$ cat config.mk
export PLATFORM = ihp-sg13g2
export DESIGN_NAME = date_counter
export DESIGN_NICKNAME = d
export VERILOG_FILES = /design/src/rtl/clock_pkg.sv /design/src/rtl/bin2bcd7.sv /design/src/rtl/date_counter.sv
export SDC_FILE = /design/constraint.sdc
export NUM_CORES = 1
export LEC_CHECK = 0
export ABC_CLOCK_PERIOD_IN_PS = 1590
export BUFFER_PORTS_ARGS = -buffer_cell sg13g2_buf_2
export CAP_MARGIN = 20
export CORE_UTILIZATION = 45
export DETAILED_ROUTE_END_ITERATION = 7
export GPL_ROUTABILITY_DRIVEN = 0
export GPL_TIMING_DRIVEN = 0
export HOLD_SLACK_MARGIN = 0.05
export PLACE_DENSITY = 0.66
export SYNTH_ARGS = -nofsm -noshare
export SYNTH_HDL_FRONTEND = slang
export SYNTH_SLANG_ARGS = --single-unit
$ cat constraint.sdc
create_clock -name CK50M -period 1.59 [get_ports CK50M]
set_input_delay 0.318 -clock CK50M [delete_from_list [all_inputs] [get_ports CK50M]]
set_output_delay 0.318 -clock CK50M [all_outputs]
set_load 0.02 [all_outputs]
$ cat src/rtl/clock_pkg.sv
// Shared definitions for the clock system: set-field code points, calendar
// limits and the month-length rule used by the date counter.
package clock_pkg;

  localparam logic [1:0] FLD_NONE  = 2'b00;
  localparam logic [1:0] FLD_DAY   = 2'b01;
  localparam logic [1:0] FLD_MONTH = 2'b10;
  localparam logic [1:0] FLD_YEAR  = 2'b11;

  // Time-counter fields reuse the same code points as the date fields.
  localparam logic [1:0] FLD_SEC   = FLD_DAY;
  localparam logic [1:0] FLD_MIN   = FLD_MONTH;
  localparam logic [1:0] FLD_HOUR  = FLD_YEAR;

  localparam logic [3:0] MAX_MONTH = 4'd12;
  localparam logic [6:0] MAX_YEAR  = 7'd99;

  // Days in a month; year counts 2000-2099 so year%4==0 is exactly the leap rule.
  function automatic logic [4:0] month_len(input logic [3:0] month, input logic [6:0] year);
    logic [4:0] len;
    case (month)
      4'd4, 4'd6, 4'd9, 4'd11: len = 5'd30;
      4'd2:                    len = (year[1:0] == 2'b00) ? 5'd29 : 5'd28;
      default:                 len = 5'd31;
    endcase
    return len;
  endfunction

endpackage

$ cat src/rtl/bin2bcd7.sv
// Registered 7-bit binary to two-digit BCD converter (valid for 0-99).
module bin2bcd7 #(
  parameter logic [7:0] RESET_VAL = 8'h00
) (
  input  logic       CK50M,
  input  logic       RST,
  input  logic [6:0] bin,
  output logic [7:0] bcd
);

  logic [7:0] bcd_d, bcd_q;

  always_comb begin
    bcd_d = {4'(bin / 7'd10), 4'(bin % 7'd10)};
  end

  always_ff @(posedge CK50M or posedge RST) begin
    if (RST) bcd_q <= RESET_VAL;
    else     bcd_q <= bcd_d;
  end

  assign bcd = bcd_q;

endmodule

$ cat src/rtl/date_counter.sv
// Calendar day/month/year counter for 2000-2099 with set commands,
// driven by the midnight tick; binary outputs plus one-cycle-later BCD.
module date_counter
  import clock_pkg::*;
#(
  parameter int unsigned RESET_DAY   = 1,
  parameter int unsigned RESET_MONTH = 1,
  parameter int unsigned RESET_YEAR  = 0
) (
  input  logic       CK50M,
  input  logic       RST,
  input  logic       day_tick,
  input  logic       set_en,
  input  logic [1:0] set_field,
  input  logic [6:0] set_value,
  output logic [4:0] day,
  output logic [3:0] month,
  output logic [6:0] year,
  output logic [7:0] day_bcd,
  output logic [7:0] month_bcd,
  output logic [7:0] year_bcd,
  output logic       set_err,
  output logic       year_wrap
);

  localparam logic [7:0] DAY_BCD_RST   = {4'(RESET_DAY / 10),   4'(RESET_DAY % 10)};
  localparam logic [7:0] MONTH_BCD_RST = {4'(RESET_MONTH / 10), 4'(RESET_MONTH % 10)};
  localparam logic [7:0] YEAR_BCD_RST  = {4'(RESET_YEAR / 10),  4'(RESET_YEAR % 10)};

  logic [4:0] day_d, day_q;
  logic [3:0] month_d, month_q;
  logic [6:0] year_d, year_q;
  logic       set_err_d, set_err_q;
  logic       year_wrap_d, year_wrap_q;
  logic [4:0] cur_len, new_len;

  // Next-state: a real set command (accepted or rejected) pre-empts the tick.
  always_comb begin
    day_d       = day_q;
    month_d     = month_q;
    year_d      = year_q;
    set_err_d   = 1'b0;
    year_wrap_d = 1'b0;
    cur_len     = month_len(month_q, year_q);
    new_len     = cur_len;

    if (set_en && (set_field != FLD_NONE)) begin
      case (set_field)
        FLD_DAY: begin
          if ((set_value != 7'd0) && (set_value <= {2'b00, cur_len})) day_d = set_value[4:0];
          else                                                        set_err_d = 1'b1;
        end
        FLD_MONTH: begin
          if ((set_value != 7'd0) && (set_value <= {3'b000, MAX_MONTH})) begin
            month_d = set_value[3:0];
            new_len = month_len(set_value[3:0], year_q);
            if (day_q > new_len) day_d = new_len;
          end else begin
            set_err_d = 1'b1;
          end
        end
        FLD_YEAR: begin
          if (set_value <= MAX_YEAR) begin
            year_d  = set_value;
            new_len = month_len(month_q, set_value);
            if (day_q > new_len) day_d = new_len;
          end else begin
            set_err_d = 1'b1;
          end
        end
        default: ;
      endcase
    end else if (day_tick) begin
      if (day_q < cur_len) begin
        day_d = day_q + 5'd1;
      end else begin
        day_d = 5'd1;
        if (month_q < MAX_MONTH) begin
          month_d = month_q + 4'd1;
        end else begin
          month_d = 4'd1;
          if (year_q < MAX_YEAR) begin
            year_d = year_q + 7'd1;
          end else begin
            year_d      = 7'd0;
            year_wrap_d = 1'b1;
          end
        end
      end
    end
  end

  always_ff @(posedge CK50M or posedge RST) begin
    if (RST) begin
      day_q       <= 5'(RESET_DAY);
      month_q     <= 4'(RESET_MONTH);
      year_q      <= 7'(RESET_YEAR);
      set_err_q   <= 1'b0;
      year_wrap_q <= 1'b0;
    end else begin
      day_q       <= day_d;
      month_q     <= month_d;
      year_q      <= year_d;
      set_err_q   <= set_err_d;
      year_wrap_q <= year_wrap_d;
    end
  end

  assign day       = day_q;
  assign month     = month_q;
  assign year      = year_q;
  assign set_err   = set_err_q;
  assign year_wrap = year_wrap_q;

  bin2bcd7 #(.RESET_VAL(DAY_BCD_RST)) u_day_bcd (
    .CK50M(CK50M), .RST(RST), .bin({2'b00, day_q}), .bcd(day_bcd)
  );

  bin2bcd7 #(.RESET_VAL(MONTH_BCD_RST)) u_month_bcd (
    .CK50M(CK50M), .RST(RST), .bin({3'b000, month_q}), .bcd(month_bcd)
  );

  bin2bcd7 #(.RESET_VAL(YEAR_BCD_RST)) u_year_bcd (
    .CK50M(CK50M), .RST(RST), .bin(year_q), .bcd(year_bcd)
  );

endmodule

==> flow_summary.json, run 1 <==
{
  "crit_path_cell_trace": "buf_4, nor2b_2, buf_8, nand4_1, nand4_1, and4_1, nand4_1, buf_4, buf_4, or2_1, a22oi_1",
  "synthTopCellsByArea": "dfrbpq_1, o21ai_1, a21oi_1",
  "drt_pre_antenna_iters": 4,
  "critPathLaunchType": "flip-flop",
  "grt_pass1_vias": 2873,
  "globalRouteOverflowTotal": 0,
  "post-route-util": 0.552,
  "buffer_ports.inserted": 47,
  "dieArea_um2": 19200,
  "cp-end-kind": "flip-flop",
  "max_cap_violations": 0,
  "min_path_type": "flip-flop to flip-flop",
  "status": "finished, final reports clean",
  "slew_headroom": 0.898,
  "grt.total_usage": 0.0806,
  "hold_violations": 0,
  "fmax_mhz": 652,
  "wl_per_cell_um": 23.9,
  "start_util": 0.460,
  "synth_area_per_cell_um2": 13.3,
  "vias": 2925,
  "worst_hold_slack_ps": 207,
  "clkSlewWorstSetupHoldPaths_ps": 40,
  "multiInputGateArea_um2": 2630,
  "cts_tree": "done",
  "cts.path.max_buffers": 2,
  "power.density_nw_per_um2": 809,
  "syn_to_final_growth_pct": 20.0,
  "ys_seq_area_frac": 0.374,
  "finalSetupViolations": 0,
  "via_per_inst": 6.28,
  "grt_first_pass_wirelength_mm": 17.9,
  "n_antenna_cell": 0,
  "fin_cells": 466,
  "synth_cell_type_count": 33,
  "numCtsBuffers": 9,
  "yosys.area.top_type": "dfrbpq_1",
  "core_area_um2": 10500,
  "wl_metal3_mm": 5.20,
  "synth_comb_area_leader": "simple AND/OR/NAND/NOR gates",
  "htreeDepth": 3,
  "dp.cells": 445,
  "worst-r2r-setup-slack_ps": 60,
  "max-vdd-ir-drop_mv": 10.8,
  "nNetsFinal": 478,
  "cellLeakagePower_nw": 322,
  "crit_family": "simple AND/OR/NAND/NOR gates",
  "die_w_um": 139,
  "fill_cells": 624,
  "synth-xor-area-share": 0.00899,
  "min_period_over_period": 0.965,
  "synth_mux_area_frac": 0.0112,
  "arrival_ps": 1630,
  "drtAntennaViolNets": 0,
  "finalPower_mw": 4.70,
  "critPathBufInv": 4,
  "synthCells": 365,
  "synth_area_um2": 4840,
  "cp_data_required_time_ps": 1680,
  "crit_path_max_fanout": 8,
  "die-height_um": 139,
  "cts.sinks": 37,
  "synth_compound_area_frac": 0.219,
  "detailroute.wirelength.metal4_um": 604,
  "worst-setup-path-type": "flip-flop to flip-flop",
  "tightest_slew_ps": 256,
  "grt_antenna_before_repair": 0,
  "yosys.area.top_type_share": 0.374,
  "dp_hpwl_mm": 8.62,
  "yosysWarnings": 1,
  "root_buffer": "buf_4",
  "wl_metal2_mm": 5.32,
  "n_tap_cell": 0,
  "drc": 0,
  "slew_viol_final": 0,
  "cp_slowest_cell": "dfrbpq_2",
  "layout-drive-gt1-share": 0.204,
  "clock_latency_ps": 220,
  "ys_seq_elements": 37,
  "seqCellArea_um2": 1810,
  "period_needed_ps": 1530,
  "wl_mm": 11.1,
  "drv_fanout": 0,
  "ios": 55,
  "clock_skew_ps": 7.13,
  "rows": 27,
  "worst_path_largest_cell_delay_ps": 200,
  "grt_max_degree": 9,
  "synth-simple-area-share": 0.295,
  "first_iter_violations": 247
}
[cells by family after synthesis]
family | after synthesis
and+or+nand+nor | 164
AOI/OAI and AO/OA | 105
buffers and inverters | 52
DFF | 37
xor gates and xnor gates | 3
muxes | 3
other | 1
[cell type report]
class                   count  share of cell area
plain buffers              29              0.0534
clock buffers               9              0.0225
clock inverters             3             0.00281
flip-flops and latches     37               0.312
inverters                  23              0.0222
multi-input cells         275               0.452
tie cells                   5             0.00624
repair buffers             85               0.129
[cells in the final DEF (no fill, tap or decap), types with 7 or more instances in the layout]
cell       n
buf_2     58
o21ai_1   46
buf_1     45
dfrbpq_1  36
nor2_1    32
nand2_1   30
a21oi_1   26
inv_1     24
nand3_1   23
nor2b_1   17
buf_4     15
a22oi_1   14
nor3_1    11
nand2b_1  10
or2_1      9
a21o_1     8
nand4_1    8
and2_1     8
a221oi_1   7
[routing by layer]
layer | share of wire | track usage | vias up
Metal5 | 0.00072 | 0 | -
Metal4 | 0.054 | 0.00243 | 3
Metal3 | 0.47 | 0.130 | 108
Metal2 | 0.48 | 0.199 | 1327
Metal1 | - | - | 1487
[final timing paths]
check | startpoint | end | depth (start not counted)
min reg2reg | year[0] | u_year_bcd.bcd[0] | 0
max in group asynchronous | RST | year[0] | 5
max reg2reg | month[0] | day[1] | 11
min in group asynchronous | RST | year[5] | 3
min | year[0] | u_year_bcd.bcd[0] | 0
max | month[0] | day[1] | 11
[registers in the layout, indices dropped and copies added (netlist names)]
register         cells
u_year_bcd.bcd       8
year                 7
u_day_bcd.bcd        6
day                  5
u_month_bcd.bcd      5
month                4
set_err              1
year_wrap            1
[report_power, final]
group	total [mW]	internal, mW	switching [mW]
sequential	1.95	1.82	0.135
combinational	2.32	0.938	1.38
clock	0.431	0.213	0.218
[Yosys cell counts]
master and instances:
a21o_1 8, a21oi_1 27, a21oi_2 3, a221oi_1 7
a22oi_1 14, and2_1 8, and4_1 1, buf_1 18
buf_2 3, buf_4 4, buf_8 4, dfrbpq_1 37
inv_1 22, inv_2 1, mux2_1 3, nand2_1 30
nand2b_1 10, nand3_1 23, nand4_1 8, nor2_1 32
nor2_2 1, nor2b_1 18, nor2b_2 3, nor3_1 14
nor4_1 4, o21ai_1 46, or2_1 9, or2_2 1
or3_1 1, or4_1 1, tielo 1, xnor2_1 2
xor2_1 1
[repair_timing]
action,4_1_cts,5_1_grt
gates resized for setup,6,17
hold buffers,0,0
hold endpoints to repair,0,0
setup buffers,3,6
pin swaps,3,1
setup endpoints to repair,12,12
[through the flow]
step / worst slack, ps / area [um^2] / setup TNS [ps]
finish: 55.8 / 5810 / 0
global route: -9.25 / 5810 / -9.96
detailed placement: -260 / 5510 / -2110
global placement: -9.14 / 5300 / -16.8
CTS: 8.77 / 5700 / 0
floorplan: 189 / 4870 / 0
[worst reg2reg max path: stages, from the launching register on]
cell and delay [ps]:
dfrbpq_2 200, buf_4 110, nor2b_2 140, buf_8 110, nand4_1 110, nand4_1 70
and4_1 150, nand4_1 120, buf_4 110, buf_4 100, or2_1 110, a22oi_1 70
Note: power is estimated with default switching activity, not from simulation.
==> inputs of run 2 (changes only) <==
--- a/config.mk
+++ b/config.mk
@@ -5,6 +5,7 @@
 export SDC_FILE = /design/constraint.sdc
 export NUM_CORES = 1
 export LEC_CHECK = 0
+export ABC_AREA = 1
 export ABC_CLOCK_PERIOD_IN_PS = 1590
 export BUFFER_PORTS_ARGS = -buffer_cell sg13g2_buf_2
 export CAP_MARGIN = 20
@@ -13,7 +14,7 @@
 export GPL_ROUTABILITY_DRIVEN = 0
 export GPL_TIMING_DRIVEN = 0
 export HOLD_SLACK_MARGIN = 0.05
-export PLACE_DENSITY = 0.66
+export PLACE_DENSITY = 0.67
 export SYNTH_ARGS = -nofsm -noshare
 export SYNTH_HDL_FRONTEND = slang
 export SYNTH_SLANG_ARGS = --single-unit
==> run 2 against run 1 <==
Against the previous run:
- via count is 23% lower
- worst setup slack better by 60 ps
- critical path depth is 3 higher
- synthesized area is 16% lower
- first-iteration DRC count is 45% lower
- clock skew is 1.7 ps higher
- hold slack better by 44 ps
==> flow_summary.json, run 2 <==
{
  "status": "finished, final reports clean",
  "via_per_inst": 5.70,
  "die_w_um": 130,
  "metal2_usage": 0.159,
  "cp_data_required_time_ps": 1680,
  "final_common_cell": "nand2_1",
  "yosysWarnings": 1,
  "root_buffer": "buf_4",
  "period_needed_ps": 1470,
  "numCtsBuffers": 9,
  "post-route-util": 0.575,
  "clkSlewWorstSetupHoldPaths_ps": 50,
  "layout_common_cells": "nand2_1, buf_2, inv_1, buf_1, dfrbpq_1",
  "dp_hpwl_mm": 6.55,
  "r2r-start": "month[3]",
  "vias": 2252,
  "drv_fanout": 0,
  "worst-setup-path-type": "flip-flop to flip-flop",
  "slew_viol_final": 0,
  "start_util": 0.475,
  "htreeDepth": 3,
  "synth_area_um2": 4070,
  "synthTopCellsByArea": "dfrbpq_1, nand2_1, o21ai_1",
  "worstSetupStartpoint": "month[3]",
  "ys_seq_area_frac": 0.445,
  "wl_mm": 8.48,
  "globalRouteOverflowTotal": 0,
  "synth_ff_type": "dfrbpq_1",
  "grt_first_pass_wirelength_mm": 13.2,
  "max_cap_violations": 0,
  "synth_common_cells": "nand2_1, inv_1, dfrbpq_1, o21ai_1, nor2_1",
  "n_tap_cell": 0,
  "ys_seq_elements": 37,
  "synth_cell_type_count": 26,
  "hold_violations": 0,
  "die-height_um": 130,
  "min_period_over_period": 0.927,
  "grtUsagemetal3": 0.117,
  "power.density_nw_per_um2": 857,
  "dieArea_um2": 16900,
  "n_antenna_cell": 0,
  "drtAntennaViolNets": 0,
  "wl_per_cell_um": 21.5,
  "slew_headroom": 0.906,
  "cp-end-kind": "flip-flop",
  "yosys.area.top_type_share": 0.445,
  "cts.path.max_buffers": 2,
  "postPlaceCellArea_um2": 4620,
  "cts_tree": "done",
  "largest_reg_flops": 8,
  "tightest_slew_ps": 235,
  "cellLeakagePower_nw": 245,
  "rr_endpoint": "year[6]",
  "worst_hold_slack_ps": 251,
  "worst-r2r-setup-slack_ps": 120,
  "min_from": "month[0]",
  "synthCells": 304,
  "hold_buffers": 0,
  "top_usage_layer": "Metal2",
  "ios": 55,
  "clock_skew_ps": 8.78,
  "grt_max_degree": 9,
  "nNetsFinal": 407,
  "synth_most_common_cell": "nand2_1",
  "clock_latency_ps": 220,
  "use_metal4": 0,
  "yosys.area.top_type": "dfrbpq_1",
  "core_area_um2": 8580,
  "final_cell_area_um2": 4940,
  "cts.sinks": 37,
  "rows": 24,
  "drc": 0,
  "grt.total_usage": 0.0678,
  "arrival_ps": 1570,
  "syn_to_final_growth_pct": 21.2,
  "worstHoldEndpoint": "u_month_bcd.bcd[0]",
  "grt_antenna_before_repair": 0,
  "grt_pass1_vias": 2224,
  "layout-drive-gt1-share": 0.253,
  "drt_pre_antenna_iters": 4,
  "fmax_mhz": 679,
  "first_iter_violations": 137,
  "min_path_type": "flip-flop to flip-flop",
  "synth_area_per_cell_um2": 13.4,
  "buffer_ports.inserted": 49,
  "max-vdd-ir-drop_mv": 9.25,
  "min_path_cells": 0,
  "critPathLaunchType": "flip-flop",
  "crit_path_max_fanout": 8,
  "r2r.worst_path.cells": 14,
  "finalSetupViolations": 0
}
==> run 2: metal layers <==
| layer | up-vias | wire length [um] | share of wire |
|---|---|---|---|
| Metal3 | 44 | 4010 | 0.47 |
| Metal4 | 3 | 212 | 0.025 |
| Metal1 | 1201 | - | - |
| Metal2 | 1004 | 4240 | 0.50 |
| Metal5 | - | 16 | 0.0019 |
==> run 2: area by class of cell <==
type | instances | area, um^2
multi-input combinational | 211 | 1920
inverter | 43 | 247
tie | 5 | 36.3
timing repair buffer | 77 | 680
fill | 522 | 3640
clock buffer | 9 | 131
clock inverter | 3 | 16.3
sequential | 37 | 1830
buffer | 10 | 72.6
==> run 2: worst max-delay path by stage <==
stage,to,slack (ps)
2_1_floorplan,year[5],230
3_3_place_gp,day[1],-4
3_5_place_dp,day[2],-110
4_1_cts,year[6],3
5_1_grt,u_year_bcd.bcd[2],-1
6_report,year[6],120
==> run 2: logic make-up (layout without fill, tap and decap cells) <==
family	count (synthesis)	in the layout	share of synthesized area
other	1	5	0.00178
AOI/OAI and AO/OA	60	60	0.145
and+or+nand+nor	145	145	0.300
buffers and inverters	55	142	0.0865
xor gates and xnor gates	6	6	0.0214
DFF	37	37	0.445
==> run 2: where the power goes <==
part	switching, mW	internal, mW
logic	1.10	0.703
clock network	0.213	0.213
registers	0.175	1.83
total	1.49	2.74
==> run 2: metrics by stage <==
step | setup slack (ps) | TNS [ps] | cells | power (mW)
floorplan | 235 | 0 | 308 | 3.13
global placement | -4.26 | -4.26 | 357 | 3.61
detailed placement | -112 | -770 | 367 | 3.67
CTS | 3.36 | 0 | 379 | 4.11
global route | -1.43 | -2.43 | 395 | 4.51
finish | 116 | 0 | 395 | 4.23
==> run 2: timing repair <==
item                       CTS  global route
setup endpoints to repair    9            14
pin swaps                    0            14
resized for setup            6            14
setup buffers                0            18
==> run 2: critical path, stage by stage, from the launching register on <==
cell and delay (ps):
dfrbpq_2 240, inv_1 90, nor3_1 140, a21oi_2 70, o21ai_1 70, o21ai_1 110, nand2_2 50, nor2_2 60
inv_4 30, nand2_2 40, inv_2 40, nand2_2 80, buf_4 120, o21ai_1 120, o21ai_1 90
